`src/rtl/regfile_wr_arbiter_pkg.sv`:
```
// Shared definitions for the register-file write arbiter: widths, register
// count, FSM state encoding and a small helper for the wipe counter.
package regfile_pkg;

  localparam int DATA_W = 16;
  localparam int ADDR_W = 4;
  localparam int NREG   = 2 ** ADDR_W;

  // ARB: normal two-requester arbitration. WIPE: zeroing all registers.
  typedef enum logic {
    ST_ARB  = 1'b0,
    ST_WIPE = 1'b1
  } state_e;

  // Last address visited by the wipe sweep; reaching it ends the sweep.
  localparam logic [ADDR_W-1:0] WIPE_LAST = ADDR_W'(NREG - 1);

  // True when the wipe counter is on the final register.
  function automatic logic is_wipe_last(input logic [ADDR_W-1:0] k);
    return (k == WIPE_LAST);
  endfunction

endpackage

```
`src/rtl/regfile_wr_arbiter_if.sv`:
```
// Bundle of the requester handshakes, the wipe control and the register-file
// write port. The arbiter takes the slave view; the requesters/register file
// side (or a testbench) takes the master view.
interface regfile_wr_if;

  logic                          wipe_req;
  logic                          wipe_busy;

  logic                          req0_valid;
  logic [regfile_pkg::ADDR_W-1:0] req0_addr;
  logic [regfile_pkg::DATA_W-1:0] req0_data;
  logic                          req0_ready;

  logic                          req1_valid;
  logic [regfile_pkg::ADDR_W-1:0] req1_addr;
  logic [regfile_pkg::DATA_W-1:0] req1_data;
  logic                          req1_ready;

  logic                          rf_load;
  logic [regfile_pkg::ADDR_W-1:0] rf_caddr;
  logic [regfile_pkg::DATA_W-1:0] rf_cdata;

  // Arbiter side: consumes requests, drives grants and the write port.
  modport slave (
    input  wipe_req,
    input  req0_valid, req0_addr, req0_data,
    input  req1_valid, req1_addr, req1_data,
    output wipe_busy,
    output req0_ready, req1_ready,
    output rf_load, rf_caddr, rf_cdata
  );

  // Requester / environment side.
  modport master (
    output wipe_req,
    output req0_valid, req0_addr, req0_data,
    output req1_valid, req1_addr, req1_data,
    input  wipe_busy,
    input  req0_ready, req1_ready,
    input  rf_load, rf_caddr, rf_cdata
  );

endinterface

```
`src/rtl/regfile_wr_arbiter_rr_arb2.sv`:
```
// Two-way round-robin grant: a lone requester always wins; when both are
// valid the one named by the pointer wins. Purely combinational.
module rr_arb2 (
  input  logic [1:0] valid,
  input  logic       pointer,
  output logic [1:0] grant
);

  genvar gi;
  generate
    for (gi = 0; gi < 2; gi++) begin : g_grant
      // Requester gi wins if it is valid and either alone or favoured.
      assign grant[gi] = valid[gi] & (~valid[1-gi] | (pointer == 1'(gi)));
    end
  endgenerate

endmodule

```
`src/rtl/regfile_wr_arbiter.sv`:
```
// Register-file write-port arbiter. Two requesters share one registered write
// port under round-robin priority; a wipe request takes the port over for
// NREG cycles and writes zero to every register in address order.
module regfile_wr_arbiter
  import regfile_pkg::*;
(
  input  logic         clock,
  input  logic         clear,
  regfile_wr_if.slave  bus
);

  state_e              state_q;
  logic                ptr_q;
  logic [ADDR_W-1:0]   k_q;
  logic                rf_load_q;
  logic [ADDR_W-1:0]   rf_caddr_q;
  logic [DATA_W-1:0]   rf_cdata_q;

  logic [1:0]          valid_d;
  logic [1:0]          grant_d;
  logic [1:0]          ready_d;
  logic                arb_open_d;
  logic [ADDR_W-1:0]   win_addr_d;
  logic [DATA_W-1:0]   win_data_d;

  assign valid_d = {bus.req1_valid, bus.req0_valid};

  rr_arb2 u_rr_arb2 (
    .valid   (valid_d),
    .pointer (ptr_q),
    .grant   (grant_d)
  );

  // Grants are only exposed in ARB with no wipe starting and no reset, so a
  // cycle that launches a wipe never also accepts a transfer.
  always_comb begin
    arb_open_d = (state_q == ST_ARB) && !bus.wipe_req && !clear;
    ready_d    = arb_open_d ? grant_d : 2'b00;
    win_addr_d = grant_d[1] ? bus.req1_addr : bus.req0_addr;
    win_data_d = grant_d[1] ? bus.req1_data : bus.req0_data;
  end

  assign bus.req0_ready = ready_d[0];
  assign bus.req1_ready = ready_d[1];
  assign bus.wipe_busy  = (state_q == ST_WIPE);
  assign bus.rf_load    = rf_load_q;
  assign bus.rf_caddr   = rf_caddr_q;
  assign bus.rf_cdata   = rf_cdata_q;

  // Control FSM with registered write-port outputs; address/data hold
  // whenever no write is issued.
  always_ff @(posedge clock) begin
    if (clear) begin
      state_q    <= ST_ARB;
      ptr_q      <= 1'b0;
      k_q        <= '0;
      rf_load_q  <= 1'b0;
      rf_caddr_q <= '0;
      rf_cdata_q <= '0;
    end else begin
      rf_load_q <= 1'b0;
      case (state_q)
        ST_ARB: begin
          if (bus.wipe_req) begin
            // k is already 0 here: it only wraps on leaving WIPE.
            state_q <= ST_WIPE;
          end else if (|grant_d) begin
            rf_load_q  <= 1'b1;
            rf_caddr_q <= win_addr_d;
            rf_cdata_q <= win_data_d;
            // Hand priority to the requester that did not just win.
            ptr_q      <= grant_d[0];
          end
        end
        ST_WIPE: begin
          rf_load_q  <= 1'b1;
          rf_caddr_q <= k_q;
          rf_cdata_q <= '0;
          k_q        <= k_q + ADDR_W'(1);
          if (is_wipe_last(k_q)) begin
            state_q <= ST_ARB;
          end
        end
        default: begin
          state_q <= ST_ARB;
        end
      endcase
    end
  end

endmodule

```
`src/flat_wrapper.sv`:
```
// flat-port wrapper written by rule: the top's interface ports become plain ports
module regfile_wr_arbiter_flat import regfile_pkg::*;
  (clock, clear, bus_wipe_req, bus_req0_valid, bus_req0_addr, bus_req0_data, bus_req1_valid, bus_req1_addr, bus_req1_data, bus_wipe_busy, bus_req0_ready, bus_req1_ready, bus_rf_load, bus_rf_caddr, bus_rf_cdata);
  regfile_wr_if bus_i ();
  input  logic clock;
  input  logic clear;
  input wire logic [$bits(bus_i.wipe_req)-1:0] bus_wipe_req;
  input wire logic [$bits(bus_i.req0_valid)-1:0] bus_req0_valid;
  input wire logic [$bits(bus_i.req0_addr)-1:0] bus_req0_addr;
  input wire logic [$bits(bus_i.req0_data)-1:0] bus_req0_data;
  input wire logic [$bits(bus_i.req1_valid)-1:0] bus_req1_valid;
  input wire logic [$bits(bus_i.req1_addr)-1:0] bus_req1_addr;
  input wire logic [$bits(bus_i.req1_data)-1:0] bus_req1_data;
  output wire logic [$bits(bus_i.wipe_busy)-1:0] bus_wipe_busy;
  output wire logic [$bits(bus_i.req0_ready)-1:0] bus_req0_ready;
  output wire logic [$bits(bus_i.req1_ready)-1:0] bus_req1_ready;
  output wire logic [$bits(bus_i.rf_load)-1:0] bus_rf_load;
  output wire logic [$bits(bus_i.rf_caddr)-1:0] bus_rf_caddr;
  output wire logic [$bits(bus_i.rf_cdata)-1:0] bus_rf_cdata;
  assign bus_i.wipe_req = bus_wipe_req;
  assign bus_i.req0_valid = bus_req0_valid;
  assign bus_i.req0_addr = bus_req0_addr;
  assign bus_i.req0_data = bus_req0_data;
  assign bus_i.req1_valid = bus_req1_valid;
  assign bus_i.req1_addr = bus_req1_addr;
  assign bus_i.req1_data = bus_req1_data;
  assign bus_wipe_busy = bus_i.wipe_busy;
  assign bus_req0_ready = bus_i.req0_ready;
  assign bus_req1_ready = bus_i.req1_ready;
  assign bus_rf_load = bus_i.rf_load;
  assign bus_rf_caddr = bus_i.rf_caddr;
  assign bus_rf_cdata = bus_i.rf_cdata;
  regfile_wr_arbiter u_core (.clock(clock), .clear(clear), .bus(bus_i));
endmodule
```
`config.mk`:
```
export PLATFORM = ihp-sg13g2
export DESIGN_NAME = regfile_wr_arbiter_flat
export DESIGN_NICKNAME = d
export VERILOG_FILES = /design/src/rtl/regfile_wr_arbiter_pkg.sv /design/src/rtl/regfile_wr_arbiter_if.sv /design/src/rtl/regfile_wr_arbiter_rr_arb2.sv /design/src/rtl/regfile_wr_arbiter.sv /design/src/flat_wrapper.sv
export SDC_FILE = /design/constraint.sdc
export NUM_CORES = 1
export LEC_CHECK = 0
export BUFFER_PORTS_ARGS = -buffer_cell sg13g2_buf_2
export CAP_MARGIN = 15
export CORE_UTILIZATION = 52
export DETAILED_ROUTE_END_ITERATION = 12
export PLACE_DENSITY_LB_ADDON = 0.12
export SYNTH_ARGS = -nofsm -noshare
export SYNTH_HDL_FRONTEND = slang
export SYNTH_SLANG_ARGS = --single-unit
```
`constraint.sdc`:
```
create_clock -name clock -period 2.9 [get_ports clock]
set_input_delay 0.725 -clock clock [delete_from_list [all_inputs] [get_ports clock]]
set_output_delay 0.725 -clock clock [all_outputs]
set_load 0.05 [all_outputs]
```
=== After elaboration in Yosys (flattened, before gate mapping) ===
Index checks and enable logic that the tools add are counted.

* Reduce and logical (&&, ||, !) cells: 7
* Div/mod/pow operators: 0
* Bitwise logic cells: 9
* Multipliers: 0
* Equal/unequal tests: 3
* $lt $le $gt $ge: 0
* Muxes and demuxes: 15
* Add/subtract/negate cells: 1
* Shifts and indexed selects: 0

{| class="wikitable"
|+ Operator list
! operator !! count
|-
| two-way mux 16 bit || 3
|-
| one-hot mux 16 bit (2 select lines) || 1
|-
| two-way mux 4 bit || 3
|-
| one-hot mux 4 bit (2 select lines) || 1
|-
| inverter 1 bit || 5
|-
| adder 4 x 1 -> 4 bit, second input constant || 1
|-
| equality test 4 bit, second input constant || 1
|-
| two-way mux 1 bit || 4
|-
| inequality test 2 bit, second input constant || 2
|-
| one-hot mux 1 bit (2 select lines) || 2
|-
| AND reduction 3 bit || 1
|-
| bitwise AND 1 bit || 2
|-
| logical AND 1 bit || 2
|-
| logical NOT 1 bit || 2
|-
| two-way mux 2 bit || 1
|-
| OR 1 bit || 2
|-
| AND reduction 2 bit || 1
|-
| OR reduction 2 bit || 1
|}

* Memories: 0
* Output and inout bits: 24
* Latch bits: 0
* ROM bits: 0
* Input port bits: 45
* RAM bits: 0
* Register bits: 27

=== Depth between registers and ports, before layout ===
Gate-level depths: netlist (run 1).

* Depth in word-level cells: 7
* Mapped depth: 6
* Gate-level depth less buffers: 4

=== Hierarchy ===
Synthesis (run 1) repeated with hierarchy kept, for this count alone.

* Cell total of the unflattened synthesis: 159
* Area total of the unflattened synthesis: 2669.0 um^2

{| class="wikitable"
|+ Modules (own cells, without submodules)
! module !! cells an instance !! times used !! area an instance (um^2)
|-
| regfile_wr_arbiter || 155 || 1 || 2636.3
|-
| rr_arb2 || 4 || 1 || 32.7
|}

=== Worst setup path after synthesis (run 1) ===
OpenSTA, ideal clock, no wires.

* Kind: input -> output
* Start point: input bus_req0_valid
* End point: output bus_req1_ready
* Arrival: 1467 ps
* Stages: 4
* Path slack: 708 ps
* Path buffers: 1
* Required time: 2175 ps
* Path through: nand2b_1 nand2_1 buf_2 nor3_1

* Cells in the longest elaborated chain, start to end: 4

{| class="wikitable"
|+ Ends and longest elaborated chain
! item !! line !! text
|-
| from (decl) || flat_wrapper.sv:8 || <nowiki>input wire logic [$bits(bus_i.req0_valid)-1:0] bus_req0_valid;</nowiki>
|-
| inverter 1 bit || regfile_wr_arbiter_rr_arb2.sv:13 || <nowiki>assign grant[gi] = valid[gi] & (~valid[1-gi] | (pointer == 1'(gi)));</nowiki>
|-
| OR 1 bit || regfile_wr_arbiter_rr_arb2.sv:13 ||
|-
| bitwise AND 1 bit || regfile_wr_arbiter_rr_arb2.sv:13 ||
|-
| two-way mux 2 bit || regfile_wr_arbiter.sv:38 || <nowiki>ready_d = arb_open_d ? grant_d : 2'b00;</nowiki>
|-
| to (decl) || flat_wrapper.sv:16 || <nowiki>output wire logic [$bits(bus_i.req1_ready)-1:0] bus_req1_ready;</nowiki>
|}

Every way passes these cells.

=== Final worst setup path (run 1) ===
Ends and elaborated chain as after synthesis.

==> results of run 1 <==
## sequential cells by signal (all words and copies together) (netlist names)
signal	count
u_core.bus.rf_caddr	4
u_core.bus.rf_cdata	16
u_core.bus.rf_load	1
u_core.bus.wipe_busy	1
u_core.k_q	4
u_core.ptr_q	1
## per-layer routing
layer / share of wire / vias to the layer above / routed length (um)
Metal1: - / 679 / -
Metal2: 0.58 / 489 / 3130
Metal3: 0.39 / 25 / 2130
Metal4: 0.030 / 0 / 161
Metal5: 0 / - / 0
## final cells by class
cell class                 instances  area, um^2
tie                               27         196
sequential                        27        1320
clock inverter                     1        5.44
timing repair buffer              78         689
fill                             218        1280
multi-input combinational        101        1180
clock buffer                       5        72.6
inverter                           4        21.8
## cell usage in the layout, fill, tap and decap left out, types with 3 or more instances in the layout
master / Yosys / routed
o21ai_1: 3 / 3
nand2_1: 8 / 8
buf_4: 0 / 5
buf_2: 4 / 68
tiehi: 1 / 27
inv_1: 4 / 5
nor2_1: 7 / 7
and2_1: 16 / 16
buf_1: 2 / 10
a21oi_1: 6 / 6
a21o_1: 20 / 20
nor3_1: 4 / 4
dfrbpq_1: 27 / 27
nor2b_1: 4 / 4
nand3_1: 3 / 3
mux2_1: 19 / 19
## path summary, 6_finish.rpt
check / endpoint / start / slack, ns
worst max-delay path: bus_req1_ready / bus_req0_valid / 0.80
worst min-delay path: u_core.ptr_q / u_core.ptr_q / 0.32
worst max register to register: u_core.bus.rf_caddr[2] / u_core.ptr_q / 1.75
worst min register to register: u_core.ptr_q / u_core.ptr_q / 0.32
## power breakdown
part	switching [mW]	internal [mW]
combinational	0.0665	0.0530
sequential	0.00735	0.526
clock	0.0738	0.0648
total	0.148	0.644
## synth_stat cells
cell / n
dfrbpq_1: 27
a21o_1: 20
mux2_1: 19
and2_1: 16
nand2_1: 8
nor2_1: 7
a21oi_1: 6
buf_2: 4
inv_1: 4
nor2b_1: 4
nor3_1: 4
nand3_1: 3
o21ai_1: 3
buf_1: 2
or2_1: 2
xnor2_1: 2
xor2_1: 2
a21oi_2: 1
a221oi_1: 1
buf_8: 1
nand2b_1: 1
nand4_1: 1
nor3_2: 1
tiehi: 1
## tightest hold or removal path: cells and delay by family, from the launching register on
kind,cells,cell delay [ns]
AOI/OAI and AO/OA,1,0.05
DFF,1,0.20
and+or+nand+nor,1,0.04
## cells by family after synthesis
logic type / count (synthesis)
xor+xnor: 4
compound gates: 31
buf+inv: 11
flops: 27
simple gates: 47
other cells: 1
mux: 19
## through the flow
step	std cells	utilization
5_1_grt	243	0.731
2_1_floorplan	166	-
3_3_place_gp	237	0.714
3_5_place_dp	237	0.714
4_1_cts	243	0.731
6_report	243	0.731
==> impl_metrics.py, run 1 <==
metrics = {
    "die": {
        "io_pins": 69,
        "initial_core_util": 0.546,
        "core_area_um2": 4770,
        "die_x_um": 106,
        "die_h_um": 106,
        "num_rows": 18,
        "die_area_um2": 11200,
        "taps": 0,
    },
    "cts": {
        "clock-sinks": 27,
        "clk_pin_slew_ns": 0.05,
        "h-tree-depth": 2,
        "cts_resized": 0,
        "cts_tree": "built",
        "holdBufCountCts": 0,
        "cts_buffers": 5,
        "cts-root-buf": "buf_4",
        "clock_latency_ns": 0.19,
        "cts_setup_buffers": 0,
        "cts_buffer_depth": 2,
    },
    "grt": {
        "metal3_usage": 0.0983,
        "overflow": 0,
        "grt_max_degree": 9,
        "grt_util_metal2": 0.185,
        "globalRouteTotalUtil": 0.0685,
        "grt_pass1_wl_um": 8110,
        "antenna_found_initial": 0,
        "grt_pass1_vias": 1279,
        "use_metal4": 0.00176,
        "grt_busiest_layer": "Metal2",
    },
    "setup_path": {
        "crit_type": "input port to output port",
        "cp_max_fo": 6,
        "crit_cells": 5,
        "required_ns": 2.17,
        "crit_chain": "buf_2, nand2b_1, nand2_1, nor3_1, buf_2",
        "crit_top_cell": "buf_2",
        "start_kind": "input port",
        "max_stage_delay_ns": 0.20,
        "cp_slowest_cell": "nand2_1",
        "arrival_ns": 1.38,
        "r2r_cells": 5,
        "end_kind": "output port",
        "path_buf_inv": 2,
        "crit_family": "simple AND/OR/NAND/NOR gates",
    },
    "timing": {
        "worstMarginPinSlew_ns": 0.224,
        "timing.hold.ws_ns": 0.317,
        "rsz0062_at_grt": "false",
        "min_period_ns": 2.10,
        "drv_fanout": 0,
        "fmax_mhz": 476,
        "setup_viol": 0,
        "fin_crit_sh": 0.724,
        "finalHoldViolations": 0,
        "fin_skew_ns": 0.00523,
        "relSlewSlack": 0.911,
        "setup_ws_ns": 0.800,
        "tns_ns": 0,
        "final_max_slew_viol_count": 0,
    },
    "final_layout": {
        "nets": 289,
        "drive_above_1_share": 0.309,
        "final_area_um2": 3480,
        "diodes": 0,
        "area_delta_synth_final_pct": 33.9,
    },
    "yosys": {
        "syn_area_per_cell_um2": 18.6,
        "yosys.area.top_type": "dfrbpq_1",
        "synth_cells": 140,
        "synth.area.mux_share": 0.132,
        "synthXorXnorAreaFrac": 0.0223,
        "yosys.area_share.simple": 0.157,
        "netlist_top_cells_area": "dfrbpq_1 51%, mux2_1 13%, a21o_1 9.8%, and2_1 5.6%, nand2_1 2.2%",
        "yosys_warnings": 1,
        "synth_comb_area_leader": "simple AND/OR/NAND/NOR gates",
        "ys_ff_latch": 27,
        "netlist.area_leader.share": 0.508,
        "ys_seq_area_frac": 0.508,
        "synth_area_um2": 2600,
        "yosysUniqueCellTypes": 24,
        "synth_compound_area_frac": 0.140,
    },
    "detailed_routing": {
        "vias_per_cell": 4.91,
        "dr.pass1.iters": 4,
        "postRouteAntennaNets": 0,
        "drt_iter0_drc": 80,
        "finalWirelength_um": 5420,
        "wl_per_cell_um": 22.3,
        "vias": 1193,
        "remaining_drc_errors": 0,
    },
    "power": {
        "power.total_mw": 0.792,
        "peakVddDrop_v": 0.00139,
        "power_density_nw_per_um2": 227,
        "p_leak_nw": 102,
    },
    "placement": {
        "io_buffers": 68,
        "pre_cts_ws_ns": 0.801,
        "dp_hpwl_um": 4660,
        "place.gp.congestion": 0.560,
        "place_area_um2": 3410,
    },
    "hold_path": {
        "worstHoldPathCells": 2,
        "min_path_type": "flip-flop to flip-flop",
    },
    "outcome": {
        "status": "finished clean",
    },
    "job": {
        "cap_violations": 0,
    },
}
No activity file was read; power rests on OpenSTA's default activity.
==> run 2, diff against run 1 <==
CORE_UTILIZATION = 44   (was 52)
clock period = 1.92 ns   (was 2.9 ns; I/O delays follow)
==> run 2 against run 1 <==
Against the previous run: flip-flop and latch count unchanged; design area increased by 0.21%; clock power increased by 55%; non-clock buffer count increased by 1; critical path depth unchanged; die area increased by 12%; sequential power increased by 51%; core utilization decreased by 9.4 points; combinational power increased by 52%; clock-buffer cell count unchanged; total power increased by 52%; critical endpoint unchanged; largest power group unchanged.
==> impl_metrics.py, run 2 (synthesized netlist as in run 1, its figures left out) <==
metrics = {
    "outcome": {
        "status": "finished clean",
    },
    "setup_path": {
        "crit_top_cell": "buf_2",
        "arrival_ns": 1.05,
        "required_ns": 1.44,
        "crit_cells": 5,
        "crit_type": "input port to output port",
        "cp_slowest_cell": "buf_2",
        "max_stage_delay_ns": 0.17,
        "start_kind": "input port",
        "path_buf_inv": 2,
        "r2r_cells": 5,
        "cp_max_fo": 6,
        "crit_family": "simple AND/OR/NAND/NOR gates",
        "end_kind": "output port",
        "rrSetupSlack_ns": 0.82,
        "crit_chain": "buf_2, nand2b_1, nand2_1, nor3_1, buf_2",
    },
    "final_layout": {
        "final_area_um2": 3490,
        "nets": 290,
        "layout_commonest_cell": "buf_2",
        "diodes": 0,
        "largest_reg_flops": 16,
        "area_delta_synth_final_pct": 34.2,
        "drive_above_1_share": 0.307,
        "mostFrequentLayoutCells": "68 x buf_2, 27 x dfrbpq_1, 27 x tiehi",
    },
    "placement": {
        "place_area_um2": 3410,
        "io_buffers": 68,
        "place.gp.congestion": 0.542,
        "dp_hpwl_um": 4750,
    },
    "detailed_routing": {
        "postRouteAntennaNets": 0,
        "vias": 1173,
        "finalWirelength_um": 5590,
        "drt_iter0_drc": 60,
        "dr.pass1.iters": 4,
        "remaining_drc_errors": 0,
        "wl_per_cell_um": 22.9,
        "vias_per_cell": 4.81,
    },
    "power": {
        "peakVddDrop_v": 0.00212,
        "power_density_nw_per_um2": 344,
        "p_leak_nw": 142,
    },
    "die": {
        "num_rows": 19,
        "die_x_um": 112,
        "io_pins": 69,
        "die_h_um": 112,
        "initial_core_util": 0.475,
        "die_area_um2": 12500,
        "core_area_um2": 5480,
        "taps": 0,
    },
    "cts": {
        "cts_buffers": 5,
        "h-tree-depth": 2,
        "cts_buffer_depth": 2,
        "cts-root-buf": "buf_4",
        "clock-sinks": 27,
        "cts_setup_buffers": 0,
        "clock_latency_ns": 0.19,
        "clk_pin_slew_ns": 0.05,
        "cts_tree": "built",
        "cts_resized": 0,
        "holdBufCountCts": 0,
    },
    "grt": {
        "antenna_found_initial": 0,
        "globalRouteTotalUtil": 0.0644,
        "overflow": 0,
        "grt_pass1_wl_um": 8940,
        "grt_pass1_vias": 1345,
        "grt_max_degree": 9,
    },
    "timing": {
        "fin_crit_sh": 0.799,
        "min_period_ns": 1.53,
        "tns_ns": 0,
        "setup_viol": 0,
        "final_max_slew_viol_count": 0,
        "worstMarginPinSlew_ns": 0.225,
        "timing.hold.ws_ns": 0.322,
        "relSlewSlack": 0.910,
        "fmax_mhz": 652,
        "fin_skew_ns": 0.00272,
        "drv_fanout": 0,
        "rsz0062_at_grt": "false",
        "finalHoldViolations": 0,
    },
    "hold_path": {
        "worstHoldPathCells": 2,
        "min_path_type": "flip-flop to flip-flop",
    },
    "job": {
        "cap_violations": 0,
    },
}
==> run 2: cell type report <==
cell class / count / area [um^2]
Fill cell: 298 / 1990
Clock buffer: 5 / 72.6
Multi-Input combinational cell: 101 / 1180
Inverter: 4 / 21.8
Clock inverter: 1 / 5.44
Tie cell: 27 / 196
Timing Repair Buffer: 79 / 697
Sequential cell: 27 / 1320
==> run 2: per-stage QoR <==
step / utilization / worst slack, ns / total power, mW / std cells
floorplan: - / 0.218 / 0.931 / 166
global placement: 0.623 / 0.417 / 0.992 / 238
detailed placement: 0.623 / 0.376 / 0.998 / 238
CTS: 0.637 / 0.372 / 1.21 / 244
global route: 0.637 / 0.263 / 1.25 / 244
finish: 0.637 / 0.385 / 1.20 / 244
==> run 2: worst reg2reg max path, stage by stage (launching register included) <==
cell and delay [ns]:
dfrbpq_1 0.20, nand2b_1 0.10, nand2_1 0.12, buf_1 0.24, mux2_1 0.22, a21o_1 0.12
==> run 2: routing by layer <==
metal   up-vias  track usage  wire length [um]
Metal1      683            -                 -
Metal5        -            0                 0
Metal3        4       0.0939              2280
Metal4        0            0                19
Metal2      486        0.174              3290
==> run 2: final timing paths <==
path | to | startpoint
min reg2reg | u_core.ptr_q | u_core.ptr_q
max | bus_req1_ready | bus_req0_valid
max reg2reg | u_core.bus.rf_cdata[10] | u_core.ptr_q
min | u_core.ptr_q | u_core.ptr_q
==> run 2: power breakdown <==
| part | switching (mW) | internal [mW] |
|---|---|---|
| logic | 0.101 | 0.0804 |
| registers | 0.0104 | 0.794 |
| clock network | 0.117 | 0.0980 |
==> run 3, diff against run 2 <==
CORE_UTILIZATION = 49   (was 44)
clock period = 1.5 ns   (was 1.92 ns; I/O delays follow)
==> run 3 against run 2 <==
Against the previous run: register-to-register slack lost 0.40 ns; critical path type unchanged; first-iteration DRC count fell by 17%; via count is 3.9% higher; non-clock buffer count stayed put; die area shrank 7.1%; sequential power rose by 28%.
==> impl_metrics.py, run 3 (synthesized netlist as in run 1, its figures left out) <==
metrics = {
    "cts": {
        "h-tree-depth": 2,
        "cts_buffer_depth": 2,
        "cts_buffers": 5,
        "cts-root-buf": "buf_4",
        "cts_resized": 0,
        "holdBufCountCts": 0,
        "cts_setup_buffers": 0,
        "clock-sinks": 27,
        "clock_latency_ns": 0.19,
        "cts_tree": "built",
        "clk_pin_slew_ns": 0.05,
    },
    "detailed_routing": {
        "dr.pass1.iters": 4,
        "postRouteAntennaNets": 0,
        "wl_per_cell_um": 23.0,
        "vias": 1219,
        "finalWirelength_um": 5610,
        "drt_iter0_drc": 50,
        "vias_per_cell": 5.00,
        "remaining_drc_errors": 0,
    },
    "die": {
        "num_rows": 18,
        "core_area_um2": 4930,
        "die_x_um": 108,
        "io_pins": 69,
        "die_h_um": 108,
        "taps": 0,
        "initial_core_util": 0.528,
        "die_area_um2": 11600,
    },
    "final_layout": {
        "area_delta_synth_final_pct": 34.2,
        "mostFrequentLayoutCells": "68 x buf_2, 27 x dfrbpq_1, 27 x tiehi",
        "diodes": 0,
        "nets": 290,
        "post-route-util": 0.708,
        "largest_reg_flops": 16,
        "nFillCells": 245,
        "drive_above_1_share": 0.307,
        "layout_commonest_cell": "buf_2",
    },
    "power": {
        "combPwrFrac": 0.152,
        "peakVddDrop_v": 0.00447,
        "power.switching_mw": 0.295,
        "power.share.clock": 0.180,
        "power_density_nw_per_um2": 441,
        "pwr-share-seq": 0.669,
        "p_int_mw": 1.24,
        "p_sw_frac": 0.191,
        "p_leak_nw": 109,
    },
    "placement": {
        "place.gp.congestion": 0.587,
        "io_buffers": 68,
        "dp_hpwl_um": 4710,
    },
    "setup_path": {
        "required_ns": 1.12,
        "crit_type": "input port to output port",
        "r2r-start": "u_core.ptr_q",
        "arrival_ns": 0.93,
        "end_kind": "output port",
        "startpoint": "bus_req0_valid",
        "cp_max_fo": 6,
        "r2r_cells": 5,
        "start_kind": "input port",
        "rrSetupSlack_ns": 0.42,
    },
    "timing": {
        "relSlewSlack": 0.911,
        "fmax_mhz": 766,
        "finalHoldViolations": 0,
        "drv_fanout": 0,
        "tns_ns": 0,
        "setup_viol": 0,
        "final_max_slew_viol_count": 0,
        "min_period_ns": 1.30,
        "fin_crit_sh": 0.870,
        "fin_skew_ns": 0.00314,
        "rsz0062_at_grt": "false",
        "worstMarginPinSlew_ns": 0.224,
    },
    "outcome": {
        "status": "finished clean",
    },
    "grt": {
        "globalRouteTotalUtil": 0.0686,
        "grt_max_degree": 9,
        "overflow": 0,
        "antenna_found_initial": 0,
        "grt_pass1_wl_um": 8520,
        "grt_pass1_vias": 1327,
    },
    "hold_path": {
        "worstHoldPathCells": 2,
        "hp-start": "u_core.ptr_q",
        "min_path_type": "flip-flop to flip-flop",
    },
    "job": {
        "cap_violations": 0,
    },
}
==> run 3: layout make-up <==
cell class / instances / area [um^2] / share of cell area
Sequential cell: 27 / 1320 / 0.379
Multi-Input combinational cell: 101 / 1180 / 0.337
Timing Repair Buffer: 79 / 697 / 0.200
Tie cell: 27 / 196 / 0.0561
Clock buffer: 5 / 72.6 / 0.0208
Inverter: 4 / 21.8 / 0.00624
Clock inverter: 1 / 5.44 / 0.00156
==> run 3: power by group through the flow <==
stage                     clock (mW)  sequential (mW)  combinational [mW]
final                          0.277             1.03               0.233
after global routing           0.312             1.03               0.252
after CTS                      0.288             1.03               0.234
after detailed placement           0             1.04               0.233
after global placement             0             1.04               0.227
after floorplan                    0             1.09               0.100
==> run 3: metal layers <==
layer / part of all wire / routed length [um] / track usage
Metal5: 0 / 0 / 0
Metal4: 0.016 / 90 / 0
Metal3: 0.43 / 2430 / 0.102
Metal2: 0.55 / 3090 / 0.182
==> run 3: worst max-delay path: stages <==
cell and delay [ns]:
buf_2 0.08, nand2b_1 0.06, nand2_1 0.12, nor3_1 0.12, buf_2 0.18
==> run 3: metrics by stage <==
stage | setup WS [ns] | std cells | power [mW] | cell area (um^2) | hold WS, ns
after floorplan | 0.00751 | 166 | 1.19 | 2790 | 0.278
after global placement | 0.197 | 238 | 1.27 | 3410 | 0.304
after detailed placement | 0.162 | 238 | 1.28 | 3410 | 0.311
after CTS | 0.191 | 244 | 1.55 | 3490 | 0.325
after global routing | 0.105 | 244 | 1.60 | 3490 | 0.327
final | 0.195 | 244 | 1.54 | 3490 | 0.327
==> run 3: final timing paths <==
| kind | endpoint |
|---|---|
| setup reg to reg | u_core.bus.rf_cdata[9] |
| hold / removal | u_core.ptr_q |
| setup / recovery | bus_req1_ready |
| hold reg to reg | u_core.ptr_q |
